$ cat config.mk
export PLATFORM = asap7
export DESIGN_NAME = ghost_motion
export DESIGN_NICKNAME = d
export VERILOG_FILES = /design/src/rtl/ghost_motion.sv
export SDC_FILE = /design/constraint.sdc
export NUM_CORES = 1
export LEC_CHECK = 0
export BUFFER_PORTS_ARGS = -buffer_cell BUFx3_ASAP7_75t_R
export CAP_MARGIN = 20
export CELL_PAD_IN_SITES_DETAIL_PLACEMENT = 2
export CELL_PAD_IN_SITES_GLOBAL_PLACEMENT = 2
export CORE_ASPECT_RATIO = 1.2
export CORE_MARGIN = 3
export CORE_UTILIZATION = 34
export CORNER = TC
export CTS_CLUSTER_DIAMETER = 8
export DETAILED_ROUTE_END_ITERATION = 8
export PLACE_DENSITY_LB_ADDON = 0.1
export SLEW_MARGIN = 20
export SYNTH_ARGS = -nofsm -noshare
export SYNTH_HDL_FRONTEND = slang
export SYNTH_SLANG_ARGS = --single-unit
$ cat constraint.sdc
# times in ps, capacitances in fF
create_clock -name i_clk -period 430 [get_ports i_clk]
set_clock_uncertainty 10 [all_clocks]
set_input_delay 64.5 -clock i_clk [delete_from_list [all_inputs] [get_ports i_clk]]
set_output_delay 64.5 -clock i_clk [all_outputs]
set_load 1 [all_outputs]
$ cat src/rtl/ghost_motion.sv
// ghost_motion: pixel-stepped ghost movement with tunnel wrap and a death/respawn timer.
//
// Ports:
//   i_clk              system clock, rising edge
//   i_rst              synchronous active-low reset
//   i_move_tick        one-cycle step enable; qualifies all motion and the respawn timer
//   i_enable           game running; low freezes motion and the respawn timer
//   i_caught           one-cycle pulse, ghost eaten; only acted on while moving
//   i_move_direction   requested one-hot direction (RIGHT 0001, UP 0010, DOWN 0100, LEFT 1000)
//   i_valid_moves      mask of open directions at the current position, same encoding
//   o_ghost_pos_x      ghost x pixel
//   o_ghost_pos_y      ghost y pixel
//   o_prev_direction   latched direction, 0000 = stopped
//   o_aligned          both coordinates sit on the 16-pixel tile grid
//   o_step_done        high for the cycle following any step
//   o_dead             high while waiting to respawn
module ghost_motion #(
    parameter logic [10:0] HOME_X        = 11'd304,
    parameter logic [9:0]  HOME_Y        = 10'd224,
    parameter logic [10:0] X_MIN         = 11'd0,
    parameter logic [10:0] X_MAX         = 11'd624,
    parameter logic [7:0]  RESPAWN_TICKS = 8'd120
) (
    input  logic        i_clk,
    input  logic        i_rst,
    input  logic        i_move_tick,
    input  logic        i_enable,
    input  logic        i_caught,
    input  logic [3:0]  i_move_direction,
    input  logic [3:0]  i_valid_moves,
    output logic [10:0] o_ghost_pos_x,
    output logic [9:0]  o_ghost_pos_y,
    output logic [3:0]  o_prev_direction,
    output logic        o_aligned,
    output logic        o_step_done,
    output logic        o_dead
);

    localparam logic [3:0] DIR_RIGHT = 4'b0001;
    localparam logic [3:0] DIR_UP    = 4'b0010;
    localparam logic [3:0] DIR_DOWN  = 4'b0100;
    localparam logic [3:0] DIR_LEFT  = 4'b1000;

    typedef enum logic [1:0] {StIdle, StMove, StDead} state_e;

    state_e      r_state, w_state_d;
    logic [10:0] r_x, w_x_d;
    logic [9:0]  r_y, w_y_d;
    logic [3:0]  r_dir, w_dir_d;
    logic [7:0]  r_cnt, w_cnt_d;
    logic        r_step_done, w_step;

    logic        w_aligned;
    logic        w_req_onehot;
    logic        w_req_accept;
    logic [3:0]  w_dir_sel;

    assign w_aligned    = (r_x[3:0] == 4'd0) && (r_y[3:0] == 4'd0);
    assign w_req_onehot = (i_move_direction != 4'd0)
                        && ((i_move_direction & (i_move_direction - 4'd1)) == 4'd0);
    assign w_req_accept = w_req_onehot && ((i_move_direction & i_valid_moves) != 4'd0);

    // Direction to travel this tick: new requests and wall checks only count on the grid;
    // between tiles the ghost keeps going the way it was already heading.
    always_comb begin
        w_dir_sel = r_dir;
        if (w_aligned) begin
            if (w_req_accept) begin
                w_dir_sel = i_move_direction;
            end else if ((r_dir & i_valid_moves) == 4'd0) begin
                w_dir_sel = 4'd0;
            end
        end
    end

    always_comb begin
        w_state_d = r_state;
        w_x_d     = r_x;
        w_y_d     = r_y;
        w_dir_d   = r_dir;
        w_cnt_d   = r_cnt;
        w_step    = 1'b0;
        case (r_state)
            StIdle: begin
                w_x_d   = HOME_X;
                w_y_d   = HOME_Y;
                w_dir_d = 4'd0;
                if (i_enable) w_state_d = StMove;
            end
            StMove: begin
                if (i_caught) begin
                    // Caught wins over a coincident step; the home jump is not a step.
                    w_state_d = StDead;
                    w_x_d     = HOME_X;
                    w_y_d     = HOME_Y;
                    w_dir_d   = 4'd0;
                    w_cnt_d   = 8'd0;
                end else if (i_move_tick && i_enable) begin
                    w_dir_d = w_dir_sel;
                    case (w_dir_sel)
                        DIR_RIGHT: begin
                            w_x_d  = (r_x == X_MAX) ? X_MIN : r_x + 11'd1;
                            w_step = 1'b1;
                        end
                        DIR_LEFT: begin
                            w_x_d  = (r_x == X_MIN) ? X_MAX : r_x - 11'd1;
                            w_step = 1'b1;
                        end
                        DIR_UP: begin
                            // Screen edges in y are hard stops, not tunnels.
                            if (r_y == 10'd0) begin
                                w_dir_d = 4'd0;
                            end else begin
                                w_y_d  = r_y - 10'd1;
                                w_step = 1'b1;
                            end
                        end
                        DIR_DOWN: begin
                            if (r_y == 10'd1023) begin
                                w_dir_d = 4'd0;
                            end else begin
                                w_y_d  = r_y + 10'd1;
                                w_step = 1'b1;
                            end
                        end
                        default: w_dir_d = 4'd0;
                    endcase
                end
            end
            StDead: begin
                if (i_move_tick && i_enable) begin
                    if (r_cnt == RESPAWN_TICKS - 8'd1) begin
                        w_state_d = StMove;
                    end else begin
                        w_cnt_d = r_cnt + 8'd1;
                    end
                end
            end
            default: w_state_d = StIdle;
        endcase
    end

    always_ff @(posedge i_clk) begin
        if (!i_rst) begin
            r_state     <= StIdle;
            r_x         <= HOME_X;
            r_y         <= HOME_Y;
            r_dir       <= 4'd0;
            r_cnt       <= 8'd0;
            r_step_done <= 1'b0;
        end else begin
            r_state     <= w_state_d;
            r_x         <= w_x_d;
            r_y         <= w_y_d;
            r_dir       <= w_dir_d;
            r_cnt       <= w_cnt_d;
            r_step_done <= w_step;
        end
    end

    assign o_ghost_pos_x    = r_x;
    assign o_ghost_pos_y    = r_y;
    assign o_prev_direction = r_dir;
    assign o_aligned        = w_aligned;
    assign o_step_done      = r_step_done;
    assign o_dead           = (r_state == StDead);

endmodule
==> metrics, run 1 <==
Final Setup Violations 0; Initial Util 0.354; Pwr Density 5930 nW/um2; fill cell count roughly 800; setup_tns 0 ps; beginning of the worst hold path i_rst; Clock transition at path regs ~27 ps; CP max stage cell DFFHQNx1; Initial DRC Count approximately 140; share of post-route cells with drive strength above 1 0.357; core outline area ~120 um2; CP startpoint kind register; Placed Area 48.1 um2; status completed; die area around 300 um2; synth unique cells 35; worst setup path startpoint o_ghost_pos_x[3]; Routed Antenna Nets 0; Hold Crit Class in -> reg; number of synthesized register bits 36; Critical R2R Launch o_ghost_pos_x[3]; CP cell instances AND4x1 > OA211x2 > OAI21x1 > AO21x1 > OA211x2 > OA211x2 > OR3x1 > AO32x1; CTS tree done; Mapped Area 42.9 um2; GRT Total Usage 0.0478; Peak VDD IR 0.00185 V; synth-to-layout area growth 15.5%; multi-input logic area roughly 28 um2; synthesis warning total 1; syn avg cell area between 0.1 and 0.15 um2; CTS buffer count 5; Hold Violations, Final 0; largest net degree at the start of global routing 25; global-route wire length before repair approximately 1.9 mm; sequential-to-total area share from yosys stat 0.244; clk buf depth 2; Crit Path Category reg -> reg; DRC Markers 0; chip height around 18 um; Max Slew Vio Count 0; Max-slew headroom 0.652; Core Rows between 40 and 50; Post-CTS Resized 0; TritonRoute pass-1 iters 4; Vias per Instance about 7.4; CP max FO 9; Syn Inst Count about 370; H-tree level count 2; Vias about 3,700; width of the die roughly 16 um; post-route cell area between 40 and 50 um2; CP endpoint kind register; # clock sinks 36; leakage power total 50.8 nW; CP Data Arrival Time around 460 ps; GP Congestion approximately 0.53; register area roughly 10 um2; CP required 479 ps; later-pin clock latency in the skew report slightly below 60 ps; period utilization 0.947; Post-CTS Setup Inserts 0; Tmin final a little over 400 ps; CP most frequent cell OA211x2; global route overflow 0; final net count ~420; I/O Buffers 40; Root Driver BUFx4; vias in the first global route about 3,600; WL/cell around 2.5 um; IO Pins 41; post-synth net total 381; Detailed Route WL 1.21 mm; Achievable Freq ~2500 MHz; hpwl dp ~940 um; cts hold-fix bufs 0; crit-path max cell delay 65 ps; Worst Tran Pin Value roughly 110 ps; unrepaired setup endpoints after global routing false; n_diodes 0; max cap viols 0
logic make-up after synthesis:
kind of cell / count (synthesis) / share of synthesized area
and+or+nand+nor: 131 / 0.284
AOI/OAI and AO/OA: 126 / 0.347
buffers and inverters: 68 / 0.0978
DFF: 36 / 0.244
xor gates and xnor gates: 7 / 0.0261
metal layers:
| metal | GRT usage | up-vias | routed length [um] |
|---|---|---|---|
| M6 | 0 | 0 | 0 |
| M4 | 0.0188 | 35 | 98 |
| M2 | 0.0983 | 2033 | 459 |
| M1 | - | 1447 | - |
| M3 | 0.0987 | 149 | 617 |
| M5 | 0.0143 | 0 | 38 |
| M7 | 0 | - | 0 |
cell type report:
| type | instances | share of cell area |
|---|---|---|
| multi-input cells | 264 | 0.570 |
| flip-flops and latches | 36 | 0.212 |
| repair buffers | 57 | 0.101 |
| well taps | 88 | 0.0517 |
| inverters | 41 | 0.0365 |
| clock buffers | 7 | 0.0279 |
| clock inverters | 1 | 0.00206 |
power breakdown:
part | leakage [nW] | total, mW | switching, mW | internal, mW
Combinational | 40.8 | 0.0783 | 0.0455 | 0.0327
Clock | 2.16 | 0.111 | 0.0419 | 0.0687
Sequential | 7.86 | 0.105 | 0.00242 | 0.103
Total | 50.8 | 0.294 | 0.0899 | 0.204
worst paths after layout:
| path | to | slack (ps) | depth (start not counted) |
|---|---|---|---|
| worst min register to register | r_cnt[6] | 59 | 2 |
| worst min-delay path | o_ghost_pos_y[6] | 26 | 2 |
| worst max register to register | o_ghost_pos_x[2] | 23 | 8 |
| worst max-delay path | o_ghost_pos_x[2] | 23 | 8 |
cells in the final DEF, fill, tap and decap left out, types with 4 or more instances in the layout:
| master | instances |
|---|---|
| AO22x1 | 7 |
| OAI21x1 | 10 |
| DFFHQNx1 | 36 |
| AO32x1 | 14 |
| AOI21x1 | 7 |
| INVx1 | 40 |
| AND2x2 | 19 |
| XNOR2x2 | 5 |
| OR4x1 | 11 |
| NOR2x1 | 10 |
| AND4x1 | 21 |
| OA21x2 | 21 |
| NAND2x1 | 16 |
| OR2x2 | 6 |
| BUFx3 | 57 |
| OR3x1 | 20 |
| AND3x1 | 20 |
| AOI211x1 | 4 |
| OA211x2 | 17 |
| AO221x1 | 9 |
| BUFx4 | 5 |
| AO21x1 | 27 |
synth_stat cells, drive strengths merged:
master,n,area (um2)
AO22,7,0.919
AND4,23,2.38
NOR3,1,0.160
AO222,1,0.175
XOR2,2,0.321
NOR2,10,0.875
OA31,3,0.656
INV,41,1.81
AOI21,7,0.816
AOI211,4,0.700
OA33,1,0.146
AO21,27,2.36
OR4,11,1.12
BUF,27,2.39
OR3,20,1.75
AO221,9,1.31
NAND2,16,1.40
XNOR2,5,0.802
OR2,6,0.525
AND2,19,1.66
AO31,2,0.467
AND3,20,1.75
OAI21,10,1.17
OA211,17,1.98
AOI22,3,0.437
DFFHQN,36,10.5
OA21,21,2.14
OR5,2,0.233
AO32,14,1.63
AND5,3,0.350
per-stage QoR:
step | setup slack, ps | total power, mW | util | cells | hold WS (ps)
global route | 9.72 | 0.302 | 0.409 | 494 | 26.7
global placement | 19.9 | 0.187 | 0.397 | 486 | 58.4
finish | 23.0 | 0.294 | 0.409 | 494 | 26.0
CTS | 20.5 | 0.295 | 0.409 | 494 | 26.4
floorplan | 0.821 | 0.174 | - | 368 | 56.5
detailed placement | 15.4 | 0.188 | 0.397 | 486 | 59.1
worst max-delay path, delay by kind of cell, from the launching register on:
family           cells  cell delay, ps
AND/OR/NAND/NOR      2              77
flip-flops           1              65
AO/OA/AOI/OAI        6             252
sequential cells by signal, indices dropped and copies added (netlist names):
register,flops
o_ghost_pos_y,10
r_cnt,8
o_prev_direction,4
o_step_done,1
r_state,2
o_ghost_pos_x,11
Note: power is estimated with default switching activity, not from simulation.
==> run 2, diff against run 1 <==
- CORE_ASPECT_RATIO: 1.2 -> 1.5
- CTS_BUF_LIST: unset -> BUFx4_ASAP7_75t_R BUFx8_ASAP7_75t_R BUFx16f_ASAP7_75t_R
==> run 2 against run 1 <==
Register-to-register slack got worse by 4 ps. Wire length increased by 6.5%. Non-clock buffer count is 2 higher. Global-route usage increased by 0.26 points. Sequential power about the same. Count of clock-buffer cells in the layout decreased by 1.
==> metrics, run 2 (synthesized netlist as in run 1, its figures left out) <==
placed insts 500 (+2.9%); Post-CTS Resized 0 (unchanged); Max-slew headroom 0.656 (+0.00461); # clock sinks 36 (unchanged); chip height 19.8 um (+7.9%); CTS buffer count 5 (unchanged); Buf+Inv Stages, Crit Path 2 (+2); Critical R2R Launch o_ghost_pos_x[3]; core outline area 123 um2 (+1.6%); vias in the first global route 3,709 (+2.7%); CP max stage cell DFFHQNx1; Tmin final 411 ps (+4.45 ps); Int Power 162 uW (-21%); CP cell instances AND4x1 > BUFx3 > NAND2x1 > INVx2 > AO32x1 > AO21x1 > OA211x2 > OA211x2 > OR3x1 > AO32x1; crit path to o_ghost_pos_x[2]; global route overflow 0 (unchanged); Sequential Power Share 0.428 (+0.071); Max Slew Vio Count 0 (unchanged); width of the die 15.2 um (-6.7%); GRT Total Usage 0.0504 (+0.00264); Comb power frac 0.324 (+0.058); Detailed Route WL 1.29 mm (+6.5%); leakage power total 49.8 nW (-2.1%); Pwr Density 4990 nW/um2 (-16%); CP startpoint kind register; FF-to-FF End o_ghost_pos_x[2]; clock power share 0.248 (-0.128); H-tree level count 2 (unchanged); later-pin clock latency in the skew report 57 ps (about the same); final net count 420 (+0.48%); Psw 83.9 uW (-6.6%); I/O Buffers 40 (unchanged); n_diodes 0 (unchanged); Achievable Freq 2430 MHz (-1.1%); Final Setup Violations 0 (unchanged); CP required 475 ps (-4 ps); Root Driver BUFx4; clk buf depth 2 (unchanged); IO Pins 41 (unchanged); Crit path max-delay family compound AO/OA/AOI/OAI gates; hpwl dp 1.02 mm (+7.7%); WL/cell 2.55 um (+3.8%); Post-CTS Setup Inserts 0 (unchanged); CTS tree done; largest net degree at the start of global routing 25 (unchanged); die area 300 um2 (+0.75%); TritonRoute pass-1 iters 3 (-1); max cap viols 0 (unchanged); max FFs per register 11 (unchanged); status completed; Vias per Instance 7.26 (-2.1%); most common cell after layout, fill and taps aside BUFx3; CP max FO 9 (unchanged); DRC Markers 0 (unchanged); Initial Util 0.349 (-0.00562); share of post-route cells with drive strength above 1 0.359 (+0.00158); FF-to-FF setup slack 19 ps (-4 ps); Crit Path Category reg -> reg; setup_tns 0 ps (unchanged); Initial DRC Count 100 (-26%); Vias 3,681 (+0.46%); Hold Violations, Final 0 (unchanged); Final Util 0.400 (-0.00885); Routed Antenna Nets 0 (unchanged); cts hold-fix bufs 0 (unchanged); unrepaired setup endpoints after global routing false; Critical Path Stages 10 (+2); Non-Filler Instances 507 (+2.6%); crit-path max cell delay 62 ps (-3 ps); worst setup path startpoint o_ghost_pos_x[3]; Hold Crit Class in -> reg; fill cell count 812 (+1.1%); period utilization 0.957 (+0.0103); Clock transition at path regs 23 ps (-5 ps); Total Power 246 uW (-16%); Worst Tran Pin Value 110 ps (-1.47 ps); global-route wire length before repair 1.96 mm (+4.5%); Peak VDD IR 0.00158 V (-14%); commonest non-fill, non-tap cells in the layout 59 x BUFx3, 40 x INVx1, 36 x DFFHQNx1; Hold WS 36.1 ps (+10.1 ps); CP endpoint kind register; GP Congestion 0.572 (+7.3%); synth-to-layout area growth 14.8%; Sw Share 0.341 (+0.0354); R2R depth 10 (+2); CP Data Arrival Time 456 ps (about the same); Core Rows 50 (+14%)
==> run 2: cell types whose count changed in the layout (fill, tap and decap cells not counted), sizes merged <==
cell / change
BUF: +1
==> run 2: layout make-up <==
class	instances	area (um2)	area share
multi-input cells	264	28.2	0.573
flip-flops and latches	36	10.5	0.213
repair buffers	59	5.16	0.105
well taps	100	2.92	0.0592
inverters	41	1.81	0.0367
clock buffers	6	0.612	0.0124
clock inverters	1	0.0583	0.00118
==> run 2: power by group through the flow <==
stage | Clock, mW | Combinational, mW | Sequential [mW]
final | 0.0610 | 0.0797 | 0.105
after global routing | 0.0647 | 0.0838 | 0.105
after CTS | 0.0619 | 0.0803 | 0.105
after detailed placement | 0 | 0.0801 | 0.109
after global placement | 0 | 0.0793 | 0.110
after floorplan | 0 | 0.0652 | 0.109
==> run 2: worst min path at each step <==
stage	start	cells past startpoint	end	slack, ps
global placement	r_cnt[6]	2	r_cnt[6]	58
CTS	i_rst	2	o_ghost_pos_y[6]	32
floorplan	r_cnt[6]	2	r_cnt[6]	56
finish	i_enable	3	r_state[0]	36
detailed placement	r_cnt[6]	2	r_cnt[6]	59
global route	i_enable	3	r_state[0]	34
==> run 2: through the flow <==
step | setup WS, ps | cell area, um2
global placement | 16.5 | 48.6
CTS | 19.4 | 49.3
floorplan | 0.821 | 43.0
finish | 18.5 | 49.3
global route | 7.37 | 49.3
detailed placement | 11.7 | 48.6
==> run 2: routing by layer <==
layer | routed length (um) | vias up | track usage
M1 | - | 1450 | -
M2 | 430 | 2059 | 0.0867
M3 | 732 | 140 | 0.122
M4 | 77 | 32 | 0.0169
M5 | 52 | 0 | 0.0143
M6 | 0 | 0 | 0
M7 | 0 | - | 0
==> run 2: worst register-to-register path: stages, from the launching register on <==
cell and delay (ps):
DFFHQNx1 62, AND4x1 28, BUFx3 27, NAND2x1 33, INVx2 21, AO32x1 32, AO21x1 33, OA211x2 59
OA211x2 46, OR3x1 29, AO32x1 30
==> run 3, diff against run 2 <==
- BUFFER_PORTS_ARGS: -buffer_cell BUFx3_ASAP7_75t_R -> unset
- CORE_UTILIZATION: 34 -> 36
- DONT_BUFFER_PORTS: unset -> 1
- PLACE_DENSITY: unset -> 0.77
- PLACE_DENSITY_LB_ADDON: 0.1 -> unset
==> run 3 against run 2 <==
Via count shrank 3.9%. Hold slack worse by 31 ps. Design area down 6.8%. Combinational power is 12% lower. First-iteration DRC count fell by 3.0%. Final cell count down 8.5%. Wire length fell by 2.7%. Critical path type unchanged.
==> metrics, run 3 (synthesized netlist as in run 1, its figures left out) <==
status completed; Max-slew headroom 0.650 (-0.00594); synth-to-layout area growth 6.96%; die area 289 um2 (-3.6%); CP startpoint kind register; WL M4 102 um (+32%); CP required 465 ps (-9 ps); Core Rows 48 (-4.0%); # clock sinks 36 (unchanged); Peak VDD IR 0.00144 V (-8.6%); Psw 79.2 uW (-5.6%); Crit Path Category reg -> reg; WL/cell 2.71 um (+6.3%); GP Congestion 0.533 (-6.8%); later-pin clock latency in the skew report 57 ps (about the same); Detailed Route WL 1.26 mm (-2.7%); leakage power total 43.4 nW (-13%); crit-path max cell delay 65 ps (+3 ps); I/O Buffers 0 (-100%); Sequential Power Share 0.428 (about the same); most common cell after layout, fill and taps aside INVx1; commonest non-fill, non-tap cells in the layout 40 x INVx1, 36 x DFFHQNx1, 27 x AO21x1; CP max stage cell DFFHQNx1; clk buf depth 2 (unchanged); unrepaired setup endpoints after global routing false; register area 10.5 um2 (unchanged); DRC Markers 0 (unchanged); Post-CTS Resized 0 (unchanged); Max Slew Vio Count 0 (unchanged); vias in the first global route 3,514 (-5.3%); Hold Crit Class in -> reg; multi-input logic area 28.2 um2 (unchanged); CP endpoint kind register; routed length on M2 400 um (-7.0%); Tmin final 411 ps (-0.102 ps); Hold Violations, Final 0 (unchanged); max cap viols 0 (unchanged); n_diodes 0 (unchanged); CP max FO 13 (+4); Routed Antenna Nets 0 (unchanged); share of post-route cells with drive strength above 1 0.291 (-0.0680); Post-CTS Setup Inserts 0 (unchanged); Worst Tran Pin Value 112 ps (+1.90 ps); Vias per Instance 7.63 (+5.0%); Initial DRC Count 97 (-3.0%); Final Setup Violations 0 (unchanged); TritonRoute pass-1 iters 3 (unchanged); clock power share 0.287 (+0.039); CTS buffer count 5 (unchanged); Root Driver BUFx4; Achievable Freq 2430 MHz (about the same); fill cell count 737 (-9.2%); Vias 3,538 (-3.9%); Total Power 246 uW (about the same); Initial Util 0.374 (+0.0256); global route overflow 0 (unchanged); global-route wire length before repair 1.89 mm (-3.4%); Crit path max-delay family simple AND/OR/NAND/NOR gates; core outline area 115 um2 (-6.8%); Pwr Density 5360 nW/um2 (+7.4%); Buf+Inv Stages, Crit Path 0 (-2); Clock transition at path regs 23 ps (about the same); CTS tree done; final net count 381 (-9.3%); hpwl dp 987 um (-2.8%); wire length on M3 689 um (-5.9%); Comb power frac 0.286 (-0.038); H-tree level count 2 (unchanged); largest net degree at the start of global routing 19 (-24%); CP Data Arrival Time 447 ps (-10 ps); width of the die 14.9 um (-1.7%); Int Power 167 uW (+3.1%); CP cell instances AND4x1 > OA211x2 > OAI21x1 > AO21x1 > NAND2x1 > AND5x1 > OR3x1 > AO221x1; setup_tns 0 ps (unchanged); IO Pins 41 (unchanged); GRT Total Usage 0.0510 (+0.000608); max FFs per register 11 (unchanged); period utilization 0.957 (about the same); Sw Share 0.322 (-0.0195); chip height 19.4 um (-2.0%)
[run 3: cell count changes in the layout (fill, tap and decap cells not counted), sizes merged]
cell,change
BUF,-38
INV,-1
[run 3: repair_timing]
action	4_1_cts	5_1_grt
setup endpoints to repair	0	0
hold buffers	2	0
hold endpoints to repair	3	0
[run 3: final cells by class]
class | count | area share
flip-flops and latches | 36 | 0.229
repair buffers | 20 | 0.0375
inverters | 41 | 0.0394
well taps | 96 | 0.0610
clock buffers | 7 | 0.0187
multi-input cells | 264 | 0.615
[run 3: power groups by stage]
stage	Clock [mW]	Sequential [mW]	Combinational (mW)
floorplan	0	0.109	0.0652
global placement	0	0.109	0.0687
detailed placement	0	0.110	0.0694
CTS	0.0714	0.105	0.0703
global route	0.0746	0.105	0.0740
finish	0.0706	0.105	0.0703
[run 3: through the flow]
stage	worst slack (ps)	utilization	instance area, um2	hold WS, ps	std cells
3_3_place_gp	30.2	0.391	44.9	54.7	455
3_5_place_dp	20.3	0.391	44.9	55.7	455
4_1_cts	21.1	0.400	45.9	1.74	464
5_1_grt	6.87	0.400	45.9	0.00341	464
2_1_floorplan	0.821	-	43.0	56.5	368
6_report	18.6	0.400	45.9	5.52	464
[run 3: path summary, 6_finish.rpt]
check / cells after the start / endpoint / startpoint / slack, ps
setup / recovery: 8 / o_ghost_pos_x[4] / o_ghost_pos_x[3] / 19
hold / removal: 1 / r_state[1] / i_rst / 6
setup reg to reg: 8 / o_ghost_pos_x[4] / o_ghost_pos_x[3] / 19
hold reg to reg: 2 / r_cnt[6] / r_cnt[6] / 60
[run 3: metal layers]
layer,part of all wire,up-vias,GRT usage
M7,0,-,0
M6,0,0,0
M5,0.051,0,0.0172
M4,0.081,35,0.0206
M3,0.55,163,0.122
M2,0.32,1968,0.0851
M1,-,1372,-
[run 3: worst reg2reg max path, stage delays in order, from the launching register on]
cell and delay [ps]:
DFFHQNx1 65, AND4x1 47, OA211x2 44, OAI21x1 34, AO21x1 46, NAND2x1 53, AND5x1 55, OR3x1 19
AO221x1 27
